<file path="src/rtl/span_cme_sequencer_pkg.sv">
// Shared types and default constants for the span_cme sequencer slice.
package span_pkg;

  typedef enum logic [2:0] {
    LOAD = 3'd0,
    WAIT = 3'd1,
    RD   = 3'd2,
    CAPT = 3'd3,
    HOLD = 3'd4
  } seq_state_t;

  localparam int SPAN_NUM_REGS      = 29;
  localparam int SPAN_RESULT_OFFSET = 29;
  localparam int SPAN_OFS_W         = 5;

endpackage

</file>
<file path="src/rtl/span_cme_sequencer_wait_timer.sv">
// Loadable 16-bit down-counter; done flags the final cycle of the compute window.
module span_wait_timer (
  input  logic        clk,
  input  logic        reset,
  input  logic        load,
  input  logic [15:0] load_val,
  input  logic        en,
  output logic        done
);

  logic [15:0] cnt_q;

  always_ff @(posedge clk) begin
    if (reset) begin
      cnt_q <= '0;
    end else if (load) begin
      cnt_q <= load_val;
    end else if (en && (cnt_q != 16'd0)) begin
      cnt_q <= cnt_q - 16'd1;
    end
  end

  assign done = (cnt_q == 16'd1);

endmodule

</file>
<file path="src/rtl/span_cme_sequencer.sv">
// Streams a parameter frame into span_cme, waits out the compute window,
// then reads back the margin result and holds it on a valid/ready output.
module span_cme_sequencer
  import span_pkg::*;
#(
  parameter int NUM_REGS       = SPAN_NUM_REGS,
  parameter int COMPUTE_CYCLES = 64,
  parameter int RESULT_OFFSET  = SPAN_RESULT_OFFSET
) (
  input  logic                  clk,
  input  logic                  reset,
  input  logic [15:0]           in_data,
  input  logic                  in_valid,
  input  logic                  in_last,
  output logic                  in_ready,
  output logic [15:0]           writeData,
  output logic [SPAN_OFS_W-1:0] offset,
  output logic                  write,
  output logic                  read,
  output logic                  chipselect,
  input  logic [15:0]           readData,
  input  logic [15:0]           PriceScanRange,
  output logic [15:0]           res_margin,
  output logic [15:0]           res_scan,
  output logic                  res_valid,
  input  logic                  res_ready,
  output logic                  frame_err,
  output logic [15:0]           frame_cnt,
  output seq_state_t            dbg_state
);

  localparam logic [SPAN_OFS_W-1:0] LAST_IDX = SPAN_OFS_W'(NUM_REGS - 1);
  localparam logic [SPAN_OFS_W-1:0] RES_OFS  = SPAN_OFS_W'(RESULT_OFFSET);
  localparam logic [15:0]           CYC_INIT = 16'(COMPUTE_CYCLES);

  seq_state_t            state_q, state_d;
  logic [SPAN_OFS_W-1:0] idx_q, idx_d;
  logic [SPAN_OFS_W-1:0] ofs_q, ofs_d;
  logic [15:0]           wdata_q, wdata_d;
  logic                  write_q, write_d;
  logic                  read_q, read_d;
  logic                  cs_q, cs_d;
  logic [15:0]           margin_q, margin_d;
  logic [15:0]           scan_q, scan_d;
  logic                  ferr_q, ferr_d;
  logic [15:0]           fcnt_q, fcnt_d;
  logic                  timer_load, timer_done;
  logic                  in_hs;

  // Valid/ready: a word or result transfers on any rising edge where both
  // valid and ready are high; ready depends only on state (and reset).
  assign in_ready = (state_q == LOAD) && !reset;
  assign in_hs    = in_valid && in_ready;

  span_wait_timer u_timer (
    .clk      (clk),
    .reset    (reset),
    .load     (timer_load),
    .load_val (CYC_INIT),
    .en       (state_q == WAIT),
    .done     (timer_done)
  );

  always_comb begin
    state_d    = state_q;
    idx_d      = idx_q;
    ofs_d      = ofs_q;
    wdata_d    = wdata_q;
    write_d    = 1'b0;
    read_d     = 1'b0;
    cs_d       = 1'b0;
    margin_d   = margin_q;
    scan_d     = scan_q;
    ferr_d     = 1'b0;
    fcnt_d     = fcnt_q;
    timer_load = 1'b0;
    case (state_q)
      LOAD: begin
        if (in_hs) begin
          wdata_d = in_data;
          ofs_d   = idx_q;
          write_d = 1'b1;
          cs_d    = 1'b1;
          if (idx_q == LAST_IDX) begin
            // The final slot always completes the frame; a missing in_last is flagged.
            idx_d      = '0;
            ferr_d     = !in_last;
            timer_load = 1'b1;
            state_d    = WAIT;
          end else if (in_last) begin
            idx_d  = '0;
            ferr_d = 1'b1;
          end else begin
            idx_d = idx_q + SPAN_OFS_W'(1);
          end
        end
      end
      WAIT: begin
        if (timer_done) begin
          read_d  = 1'b1;
          cs_d    = 1'b1;
          ofs_d   = RES_OFS;
          state_d = RD;
        end
      end
      RD: state_d = CAPT;
      CAPT: begin
        margin_d = readData;
        scan_d   = PriceScanRange;
        fcnt_d   = fcnt_q + 16'd1;
        state_d  = HOLD;
      end
      HOLD: begin
        if (res_ready) state_d = LOAD;
      end
      default: state_d = LOAD;
    endcase
  end

  always_ff @(posedge clk) begin
    if (reset) begin
      state_q  <= LOAD;
      idx_q    <= '0;
      ofs_q    <= '0;
      wdata_q  <= '0;
      write_q  <= 1'b0;
      read_q   <= 1'b0;
      cs_q     <= 1'b0;
      margin_q <= '0;
      scan_q   <= '0;
      ferr_q   <= 1'b0;
      fcnt_q   <= '0;
    end else begin
      state_q  <= state_d;
      idx_q    <= idx_d;
      ofs_q    <= ofs_d;
      wdata_q  <= wdata_d;
      write_q  <= write_d;
      read_q   <= read_d;
      cs_q     <= cs_d;
      margin_q <= margin_d;
      scan_q   <= scan_d;
      ferr_q   <= ferr_d;
      fcnt_q   <= fcnt_d;
    end
  end

  assign writeData  = wdata_q;
  assign offset     = ofs_q;
  assign write      = write_q;
  assign read       = read_q;
  assign chipselect = cs_q;
  assign res_margin = margin_q;
  assign res_scan   = scan_q;
  assign res_valid  = (state_q == HOLD);
  assign frame_err  = ferr_q;
  assign frame_cnt  = fcnt_q;
  assign dbg_state  = state_q;

endmodule

</file>
<file path="config.mk">
export PLATFORM = ihp-sg13g2
export DESIGN_NAME = span_cme_sequencer
export DESIGN_NICKNAME = d
export VERILOG_FILES = /design/src/rtl/span_cme_sequencer_pkg.sv /design/src/rtl/span_cme_sequencer_wait_timer.sv /design/src/rtl/span_cme_sequencer.sv
export SDC_FILE = /design/constraint.sdc
export NUM_CORES = 1
export LEC_CHECK = 0
export ABC_AREA = 1
export BUFFER_PORTS_ARGS = -buffer_cell sg13g2_buf_2
export CORE_UTILIZATION = 56
export DETAILED_ROUTE_END_ITERATION = 8
export PLACE_DENSITY_LB_ADDON = 0.25
export SLEW_MARGIN = 20
export SYNTH_ARGS = -nofsm -noshare
export SYNTH_HDL_FRONTEND = slang
export SYNTH_SLANG_ARGS = --single-unit
</file>
<file path="constraint.sdc">
create_clock -name clk -period 3.34 [get_ports clk]
set_input_delay 0.334 -clock clk [delete_from_list [all_inputs] [get_ports clk]]
set_output_delay 0.334 -clock clk [all_outputs]
set_load 0.02 [all_outputs]
</file>
After elaboration in Yosys (flattened, before gate mapping)
Cells that the tools add are included.
{ "word_totals": {"regBits": 97, "in_bits": 53, "output_inout_bits": 78, "wordCells": 65} }
{ "op_classes": {"n_addsub": 3, "n_eq_ne": 10, "muxes": 20, "bitwise_logic": 3, "n_reduce_logical": 16} }
{ "op_table": {"columns": ["op", "n"], "rows": [
  ["$mux 5", 4],
  ["$add 16x1->16 const B", 1],
  ["$eq 16x1->1 const B", 1],
  ["$reduce_bool 16->1", 1],
  ["$sub 16x1->16 const B", 1],
  ["$pmux 3 s5", 1],
  ["$mux 7", 2],
  ["$mux 3", 4],
  ["$pmux 5 s2", 1],
  ["$mux 1", 7],
  ["$eq 3x2->1 const B", 2],
  ["$reduce_or 2->1", 3],
  ["$add 5x1->5 const B", 1],
  ["$eq 5x5->1 const B", 1],
  ["$ne 2x1->1 const B", 2],
  ["$ne 2x2->1 const B", 2],
  ["$reduce_and 4->1", 1],
  ["$reduce_bool 2->1", 2],
  ["$eq 3x1->1 const B", 1],
  ["$eq 3x3->1 const B", 1],
  ["$logic_and 1x1->1", 3],
  ["$logic_not 3->1", 1],
  ["$not 1->1", 3],
  ["$reduce_and 3->1", 1],
  ["other kinds (4)", 5]
]} }

Depth between registers and ports, before layout
Gate-level depths: netlist of the first run.
{ "depth": {"ltp_word": 6, "depth_mapped": 13, "ltp_nobuf": 13} }

By module
Synthesis of the first run repeated with hierarchy kept, for this count alone.
{ "hier_totals": {"hier_cells": 534, "area_unflattened_um2": 8275.4} }
{ "modules_own_cells": {"columns": ["mod", "instances", "cells_per_inst", "area_each_um2", "seq_area_each_um2"], "rows": [
  ["span_cme_sequencer", 1, 375, 6297.7, 3968.1],
  ["span_wait_timer", 1, 159, 1977.7, 783.8]
]} }

Worst setup path before layout of the first run
Ideal clock, no wire load.
{ "synth_path": {"path_type": "input-to-reg", "startpoint": "in reset", "endpoint": "reg u_timer.cnt_q[0]", "setup_ns": 0.126, "arrival_time_ns": 1.460, "t_required_ns": 3.214, "path_slack_ns": 1.754, "cell_stages": 13, "n_path_buf": 3, "path_cell_list": "buf_1 -> inv_1 -> nand2_1 -> inv_1 -> nand2_1 -> buf_2 -> inv_1 -> nand2_1 -> inv_1 -> nor2_1 -> inv_1 -> buf_1 -> a21oi_1"} }
{ "synth_via": {"elab_chain_len": 6} }
{ "synth_lines": {"columns": ["element", "line_no", "rtl"], "rows": [
  ["start, declared", "span_cme_sequencer.sv:11", "input logic reset,"],
  ["$logic_not 1->1", "span_cme_sequencer.sv:52", "assign in_ready = (state_q == LOAD) && !reset;"],
  ["$logic_and 1x1->1", "span_cme_sequencer.sv:52", null],
  ["via in_ready", "span_cme_sequencer.sv:15", "output logic in_ready,"],
  ["$logic_and 1x1->1", "span_cme_sequencer.sv:53", "assign in_hs = in_valid && in_ready;"],
  ["$mux 1", "span_cme_sequencer.sv:79", "if (in_hs) begin"],
  ["$mux 1", "span_cme_sequencer.sv:77", "case (state_q)"],
  ["$reduce_or 2->1 (no line)", null, null],
  ["end signal, assigned", "span_cme_sequencer_wait_timer.sv:17", "cnt_q <= load_val;"],
  ["end signal, assigned", "span_cme_sequencer_wait_timer.sv:19", "cnt_q <= cnt_q - 16'd1;"],
  ["end, declared", "span_cme_sequencer_wait_timer.sv:11", "logic [15:0] cnt_q;"]
]} }
The timed path passes the listed nets, and every way through them passes these cells.
A chain may end at the register's enable or synchronous reset.

Final worst setup path of the first run
{ "layout_path": {"startpoint": "reg state_q[1], in the netlist dbg_state[1]", "endpoint": "reg fcnt_q[15], in the netlist frame_cnt[15]"} }
{ "layout_via": {"elab_chain_len": 1} }
{ "layout_lines": {"columns": ["element", "line_no", "rtl"], "rows": [
  ["start, declared", "span_cme_sequencer.sv:36", "seq_state_t state_q, state_d;"],
  ["start signal, assigned", "span_cme_sequencer.sv:134", "state_q <= state_d;"],
  ["$eq 3x2->1", "span_cme_sequencer.sv:77", null],
  ["end signal, assigned", "span_cme_sequencer.sv:144", "fcnt_q <= fcnt_d;"],
  ["end, declared", "span_cme_sequencer.sv:46", "logic [15:0] fcnt_q, fcnt_d;"]
]} }
No other way between the ends.

==> out/results.tsv, run 1 <==
stage	metric	value	unit
setup_path	crit_start	dbg_state[1]	
setup_path	max_stage_delay	260	ps
timing	hold_viol_final	0	
timing	finalMaxSlewViolations	0	
logic_synthesis	synth.largest_area_cell	dfrbpq_1	
outcome	status	finished with violations	
logic_synthesis	synth_area_leaders	dfrbpq_1 (62%), a21oi_1 (6.5%), inv_1 (6.1%)	
routing	wl_per_cell	20.7	µm
logic_synthesis	synth_top_area_share	61.7	%
floorplan	rows	30	
layout	nFillCells	603	
run	drv_cap	0	
placed_design	place_ws	1500	ps
logic_synthesis	synth_seq_area_share	61.7	%
timing	drv_fanout	1	
floorplan	core-area	0.0132	mm²
clocking	ctsRootBufferMaster	buf_4	
timing	relSlewSlack	89.9	%
layout	nNetsFinal	776	
clocking	insertion_delay	340	ps
placed_design	dp_hpwl	12.6	mm
setup_path	critPathSlowestCell	nand3_1	
timing	worst_pin_slew	253	ps
clocking	cts_tree	done	
setup_path	cp-end-kind	register	
logic_synthesis	yosys.cell_count.top_type	dfrbpq_1	
logic_synthesis	netlist_instances	470	
setup_path	crit_type	register to register	
layout	diodes	0	
global_routing	grtUsageTotal	9.13	%
timing	rsz0062_at_grt	no	
timing	finalCriticalPeriod	1850	ps
layout	fin_util	76.4	%
clocking	htreeDepth	4	
global_routing	grt_max_degree	17	
logic_synthesis	syn_area_per_cell	16.4	µm²
timing	whs	163	ps
logic_synthesis	syn_area	0.00771	mm²
floorplan	initial_utilization	58.3	%
clocking	clock-sinks	97	
setup_path	path_cells	nand3_1 > nor3_2 > nand4_1 > nor3_2 > nand4_1 > nor3_2 > nand3_1 > nand2b_1 > nor2b_1	
hold_path	hold_start	in_last	
clocking	cts_buffer_depth	2	
global_routing	grt_pass1_wl	24.4	mm
routing	dr_total_vias	3721	
routing	drtIter0Drc	219	
clocking	cts_setup_buffers	0	
logic_synthesis	yosys_warnings	1	
routing	drc	0	
routing	vias_per_cell	5.06	
global_routing	grt_pass1_vias	3820	
placed_design	place.gp.congestion	0.558	
logic_synthesis	synth_commonest_cells	dfrbpq_1 (97), inv_1 (87), a21oi_1 (55), o21ai_1 (50)	
layout	area_growth	31.2	%
routing	ant_nets	0	
setup_path	arrival	2070	ps
global_routing	grt_overflow_total	0	
routing	dr.pass1.iters	4	
setup_path	path_delay_family	simple AND/OR/NAND/NOR gates	
power_and_ir_drop	power	2.43	mW
clocking	cts_hold_buffers	0	
outcome	violations	max-fanout violations	
setup_path	crit_fanout	7	
floorplan	fp.dieH	152	µm
timing	fin_ws	1490	ps
setup_path	critPathLaunchType	register	
timing	timing.final.crit_share	55.4	%
clocking	cts_resized	0	
logic_synthesis	dominantRegCellSynth	dfrbpq_1	
floorplan	tapCellCount	0	
timing	skew	2.90	ps
routing	drt-total-wl	15.3	mm
power_and_ir_drop	power_density	241	mW/mm²
power_and_ir_drop	vdd_ir_drop_max	7.64	mV
setup_path	path_buf_inv	0	
layout	drive_above_1_share	20.5	%
placed_design	io_buffers	130	
timing	finalSetupTns	0	ps
logic_synthesis	netlist-cell-type-count	23	
setup_path	r2r-start	dbg_state[1]	
hold_path	holdCritPathClass	input pin to register	
clocking	cts_buffers	17	
timing	setup_viol	0	
power_and_ir_drop	p_leak	247	nW
timing	fmax	540	MHz
floorplan	chipWidth	152	µm
setup_path	critPathMostFrequentCell	nor3_2	
clocking	clk_pin_slew	40	ps
setup_path	cp.required	3560	ps
floorplan	die-area	0.0232	mm²
logic_synthesis	synth_seq_cells	97	
floorplan	io_pins	131	
global_routing	antenna_found_initial	0	
==> flip-flops by register name (all words and copies together) (netlist names) <==
name,flops
idx_q,5
res_scan,16
frame_cnt,16
u_timer.cnt_q,16
offset,5
frame_err,1
dbg_state,3
chipselect,1
read,1
res_margin,16
writeData,16
write,1
==> kinds of logic (layout without fill, tap and decap cells) <==
family | count (synthesis) | in the layout | synth area share [%]
buffers and inverters | 110 | 280 | 8.41
other | 1 | 97 | 0.0942
and+or+nand+nor | 152 | 152 | 16.6
AOI/OAI and AO/OA | 110 | 110 | 13.2
DFF | 97 | 97 | 61.7
==> layer usage <==
layer / vias to the layer above / track usage, % / wire [µm]
Metal1: 2018 / - / -
Metal2: 1637 / 24.1 / 8450
Metal3: 66 / 13.6 / 6580
Metal4: 0 / 0 / 232
Metal5: - / 0 / 0
==> worst paths after layout <==
path | endpoint | slack [ps] | cells after the start
worst max-delay path | frame_cnt[15] | 1490 | 9
worst max register to register | frame_cnt[15] | 1490 | 9
worst min-delay path | frame_err | 160 | 2
worst min register to register | res_scan[5] | 290 | 2
==> layout by cell type, fill, tap and decap left out, types with 2 or more instances in the layout <==
cell	netlist	layout
nor2b_1	5	5
nor2_1	39	39
nor3_2	3	3
inv_1	87	102
nor3_1	25	25
nand4_1	4	4
a21oi_1	55	55
and2_1	2	2
nand2b_1	6	6
buf_1	20	30
buf_8	0	16
tiehi	1	97
a221oi_1	3	3
a22oi_1	2	2
o21ai_1	50	50
nand3_1	22	22
buf_2	2	130
nand2_1	39	39
nor4_1	4	4
dfrbpq_1	97	97
==> layout make-up <==
cell class	count	area (µm²)	area share, %
sequential	97	4750	47.0
multi-input combinational	262	2300	22.7
timing repair buffer	160	1400	13.8
tie	97	704	6.96
inverter	88	484	4.79
clock buffer	17	392	3.88
clock inverter	15	81.6	0.808
==> power by group <==
group | switching (mW) | internal, mW | total (mW)
Combinational | 0.0891 | 0.0509 | 0.140
Clock | 0.296 | 0.375 | 0.671
Sequential | 0.0115 | 1.61 | 1.62
==> metrics by stage <==
stage / std cells / cell area, µm²
2_1_floorplan: 566 / 8400
5_1_grt: 736 / 10100
4_1_cts: 736 / 10100
3_5_place_dp: 704 / 9640
3_3_place_gp: 704 / 9640
6_report: 736 / 10100
Power figures use the tool's default switching activity.
==> run 2: changes to the inputs <==
Settings changed: CORE_UTILIZATION 56 to 52.
Clock period 3.34 ns to 1.9 ns, I/O delays scaled along.
==> run 2 against run 1 <==
- the flow still finishes with violations (max-fanout violations)
- clock skew rose by 1.0 ps
- via count decreased by 2.7%
- sequential share of layout area stayed put
- non-clock buffer count did not move
- routed wire length shrank 4.7%
- clock power is 74% higher
- register-to-register slack worse by 1300 ps
- power rose by 75%
- final cell count is the same
- die area up 5.9%
- sequential cell count unchanged
- clock-buffer cell count did not move
- critical path type unchanged
- largest cell class unchanged
==> out/results.tsv, run 2 (same netlist as run 1, synthesis figures left out) <==
stage	metric	value	unit
setup_path	crit_type	register to register	
floorplan	fp.dieH	157	µm
run	drv_cap	0	
setup_path	critPathLaunchType	register	
setup_path	cp.required	2120	ps
clocking	clock-sinks	97	
clocking	cts_buffers	17	
timing	worst_pin_slew	262	ps
clocking	cts_setup_buffers	0	
floorplan	io_pins	131	
global_routing	grt_max_degree	17	
setup_path	cp-end-kind	register	
layout	drive_above_1_share	20.5	%
routing	drt-total-wl	14.5	mm
setup_path	crit_fanout	6	
placed_design	place.gp.congestion	0.523	
timing	fin_ws	215	ps
floorplan	core-area	0.0142	mm²
global_routing	grtUsageTotal	8.10	%
routing	dr.pass1.iters	4	
hold_path	min_path_cells	2	
clocking	cts_buffer_depth	2	
power_and_ir_drop	vdd_ir_drop_max	3.44	mV
global_routing	grt_overflow_total	0	
floorplan	tapCellCount	0	
hold_path	holdCritPathClass	input pin to register	
routing	wl_per_cell	19.8	µm
layout	diodes	0	
clocking	cts_tree	done	
power_and_ir_drop	power_density	421	mW/mm²
timing	skew	3.94	ps
placed_design	io_buffers	130	
timing	finalCriticalPeriod	1680	ps
layout	final_common_cell	buf_2	
timing	hold_viol_final	0	
routing	wl_metal2	7.95	mm
placed_design	dp_hpwl	11.8	mm
routing	vias_per_cell	4.92	
placed_design	dp.cells	704	
layout	nFillCells	702	
setup_path	r2r_cells	10	
clocking	clk_pin_slew	40	ps
outcome	status	finished with violations	
routing	metal4_wirelength	233	µm
layout	nNetsFinal	776	
clocking	cts_hold_buffers	0	
floorplan	initial_utilization	54.2	%
routing	wl_metal3	6.37	mm
global_routing	antenna_found_initial	0	
floorplan	chipWidth	157	µm
timing	setup_viol	0	
timing	drv_fanout	1	
power_and_ir_drop	p_leak	306	nW
clocking	ctsRootBufferMaster	buf_4	
clocking	insertion_delay	330	ps
setup_path	arrival	1900	ps
routing	ant_nets	0	
timing	fmax	594	MHz
floorplan	rows	31	
layout	area_growth	31.2	%
placed_design	place_ws	227	ps
timing	finalSetupTns	0	ps
routing	drtIter0Drc	183	
timing	relSlewSlack	89.5	%
layout	finalNonFillerCells	736	
global_routing	grt_pass1_vias	3744	
timing	timing.final.crit_share	88.7	%
timing	rsz0062_at_grt	no	
timing	finalMaxSlewViolations	0	
outcome	violations	max-fanout violations	
global_routing	grt_pass1_wl	22.8	mm
floorplan	die-area	0.0246	mm²
routing	drc	0	
routing	dr_total_vias	3622	
clocking	cts_resized	0	
clocking	htreeDepth	4	
layout	final_cell_mix	buf_2 (130), inv_1 (102), dfrbpq_1 (97), tiehi (97), a21oi_1 (55)	
## run 2: cell counts in the layout (fill, tap and decap cells not counted)
No cell type changed its count.
## run 2: power by group
group	internal (mW)	switching, mW
clock network	0.659	0.507
registers	2.83	0.0193
logic	0.0894	0.152
## run 2: per-layer routing
layer   GRT usage, %  up-vias  share of wire (%)
Metal1             -     2010                  -
Metal2          20.7     1569                 55
Metal3          12.6       43                 44
Metal4             0        0                1.6
Metal5             0        -                  0
## run 2: path summary, 6_finish.rpt
path / start / to / slack [ps]
max: dbg_state[2] / frame_cnt[15] / 220
min reg2reg: res_scan[1] / res_scan[1] / 290
min: in_last / frame_err / 20
max reg2reg: dbg_state[2] / frame_cnt[15] / 220
## run 2: through the flow
step           util, %  instance area [µm²]  hold slack [ps]  power [mW]
6_report          71.0                10100             23.6        4.26
5_1_grt           71.0                10100             9.68        4.40
4_1_cts           71.0                10100             11.8        4.29
3_5_place_dp      67.7                 9640              278        3.12
3_3_place_gp      67.7                 9640              275        3.11
2_1_floorplan        -                 8400              269        3.01
## run 2: worst max-delay path, stage by stage (launching register included)
cell and delay, ps:
dfrbpq_1 240, inv_4 40, nand3_1 100, nor3_2 140
nand4_1 210, nor3_2 160, nand4_1 200, nor3_2 190
nand3_1 140, nand2b_1 60, nor2b_1 90
## run 2: area by class of cell
type	count	area, µm²	share of cell area, %
clock buffer	17	392	3.88
clock inverter	15	81.6	0.808
inverter	88	484	4.79
multi-input combinational	262	2300	22.7
sequential	97	4750	47.0
tie	97	704	6.96
timing repair buffer	160	1400	13.8
==> run 3: changes to the inputs <==
Settings changed: ABC_AREA 1 to 0, CORE_UTILIZATION 52 to 54.
==> run 3 against run 2 <==
- the run still ends with max-fanout violations unresolved
- critical path depth shrank 2
- worst hold slack improved by 2.9 ps
- clock skew barely moved
- clock-buffer cell count unchanged
- routed wire length is 20% higher
- die area increased by 8.2%
- final cell count up 6.9%
- worst setup slack improved by 190 ps
- maximum frequency is 13% higher
- synthesized cell count grew 9.1%
- largest power group unchanged
- highest routed layer is now Metal5
==> out/results.tsv, run 3 <==
stage	metric	value	unit
setup_path	arrival	1700	ps
timing	worst_pin_slew	344	ps
floorplan	chipWidth	163	µm
power_and_ir_drop	p_leak	362	nW
routing	wl_metal2	9.59	mm
power_and_ir_drop	vdd_ir_drop_max	4.09	mV
timing	hold_viol_final	0	
timing	fmax	669	MHz
clocking	insertion_delay	330	ps
clocking	ctsRootBufferMaster	buf_4	
floorplan	initial_utilization	55.6	%
timing	drv_fanout	1	
layout	multi_input_area	0.00343	mm²
clocking	cts_setup_buffers	0	
clocking	cts_buffer_depth	2	
global_routing	grt_max_degree	17	
logic_synthesis	synth_commonest_cells	dfrbpq_1 (97), nand2_1 (88), a21oi_1 (65), o21ai_1 (36), nand2b_1 (24)	
routing	vias_per_cell	5.37	
placed_design	place.gp.congestion	0.555	
logic_synthesis	synth_top_area_share	53.7	%
clocking	htreeDepth	4	
timing	finalSetupTns	0	ps
timing	finalCriticalPeriod	1490	ps
floorplan	fp.dieH	163	µm
logic_synthesis	syn_area	0.00885	mm²
outcome	violations	max-fanout violations	
routing	wl_metal3	7.40	mm
placed_design	placed_area	0.0105	mm²
setup_path	path_buf_inv	4	
logic_synthesis	yosys_warnings	1	
layout	final_cell_mix	buf_2 (131), dfrbpq_1 (97), tiehi (97)	
logic_synthesis	netlist-cell-type-count	36	
hold_path	holdCritPathClass	input pin to register	
timing	rsz0062_at_grt	no	
clocking	cts_tree	done	
layout	nNetsFinal	827	
layout	drive_above_1_share	19.9	%
logic_synthesis	yosys.cell_count.top_type	dfrbpq_1	
timing	timing.final.crit_share	78.6	%
clocking	clk_pin_slew	40	ps
routing	ant_nets	0	
setup_path	path_cells	nor4_2 > nand2_2 > inv_4 > buf_2 > buf_1 > buf_1 > nand2_1 > o21ai_1	
floorplan	die-area	0.0266	mm²
setup_path	cp.required	2110	ps
layout	fin_area	0.0112	mm²
layout	ff_latch_area	0.00475	mm²
setup_path	critPathMostFrequentCell	buf_1	
floorplan	io_pins	131	
floorplan	tapCellCount	0	
logic_synthesis	synth.largest_area_cell	dfrbpq_1	
clocking	clock-sinks	97	
routing	metal4_wirelength	473	µm
logic_synthesis	synth_seq_cells	97	
setup_path	critPathSlowestCell	nor4_2	
layout	area_growth	26.3	%
layout	diodes	0	
timing	setup_viol	0	
setup_path	critPathLaunchType	register	
global_routing	grt_overflow_total	0	
placed_design	dp_hpwl	13.6	mm
timing	fin_ws	406	ps
placed_design	io_buffers	130	
timing	skew	3.70	ps
setup_path	cp-end-kind	register	
routing	wl_per_cell	22.2	µm
logic_synthesis	netlist_instances	513	
global_routing	grt_pass1_wl	26.9	mm
run	drv_cap	0	
global_routing	antenna_found_initial	0	
routing	dr_total_vias	4229	
setup_path	crit_type	register to register	
clocking	cts_buffers	17	
global_routing	grt_pass1_vias	4234	
logic_synthesis	synth_seq_area_share	53.7	%
timing	relSlewSlack	86.3	%
floorplan	rows	33	
routing	drc	0	
setup_path	crit_fanout	8	
layout	final_common_cell	buf_2	
timing	finalMaxSlewViolations	0	
setup_path	max_stage_delay	270	ps
setup_path	path_delay_family	simple AND/OR/NAND/NOR gates	
routing	dr.pass1.iters	4	
global_routing	grtUsageTotal	8.88	%
floorplan	core-area	0.0159	mm²
routing	drt-total-wl	17.5	mm
logic_synthesis	dominantRegCellSynth	dfrbpq_1	
power_and_ir_drop	power_density	375	mW/mm²
outcome	status	finished with violations	
layout	nFillCells	734	
logic_synthesis	syn_area_per_cell	17.3	µm²
routing	drtIter0Drc	179	
logic_synthesis	synth_area_leaders	dfrbpq_1 (54%), nand2_1 (7.2%), a21oi_1 (6.7%)	
placed_design	place_ws	398	ps
run 3: worst paths after layout:
kind | from | end | slack (ps) | depth (start not counted)
worst max-delay path | dbg_state[1] | writeData[4] | 410 | 8
worst min-delay path | in_data[7] | writeData[7] | 30 | 3
worst max register to register | dbg_state[1] | writeData[4] | 410 | 8
worst min register to register | writeData[2] | writeData[2] | 300 | 2
run 3: final cells by class:
cell class | count | area share [%]
timing repair buffer | 187 | 15.4
clock buffer | 17 | 3.51
clock inverter | 15 | 0.730
sequential | 97 | 42.5
multi-input combinational | 356 | 30.6
inverter | 18 | 0.925
tie | 97 | 6.30
run 3: cell families (layout without fill, tap and decap cells):
logic type	count (synthesis)	after routing	synth area share, %
AND/OR/NAND/NOR	227	227	23.5
AO/OA/AOI/OAI	111	111	11.9
flip-flops	97	97	53.7
buffers and inverters	59	237	7.56
XOR/XNOR	9	9	1.48
multiplexers	9	9	1.84
other	1	97	0.0820
run 3: layer usage:
| layer | up-vias | track usage (%) | share of wire (%) |
|---|---|---|---|
| Metal1 | 2263 | - | - |
| Metal2 | 1869 | 23.2 | 55 |
| Metal3 | 95 | 13.4 | 42 |
| Metal4 | 2 | 0 | 2.7 |
| Metal5 | - | 0 | 0.029 |
run 3: timing repair:
action	4_1_cts	5_1_grt
hold buffers	4	10
hold endpoints to repair	4	10
resized for setup	0	0
run 3: power breakdown:
part	total (mW)	internal, mW	switching, mW
combinational	0.203	0.0892	0.114
sequential	2.81	2.80	0.0120
clock	1.18	0.659	0.523
run 3: through the flow:
stage          instances  hold WS [ps]  power (mW)  util (%)
3_5_place_dp         741           292        3.02      65.8
5_1_grt              787          1.67        4.33      70.2
4_1_cts              777         0.482        4.21      69.2
6_report             787          26.4        4.19      70.2
2_1_floorplan        609           276        2.95         -
3_3_place_gp         741           285        3.02      65.8
run 3: worst register-to-register path, stage delays in order, from the launching register on:
cell	delay (ps)
dfrbpq_1	240
nor4_2	270
nand2_2	190
inv_4	70
buf_2	120
buf_1	150
buf_1	180
nand2_1	100
o21ai_1	50
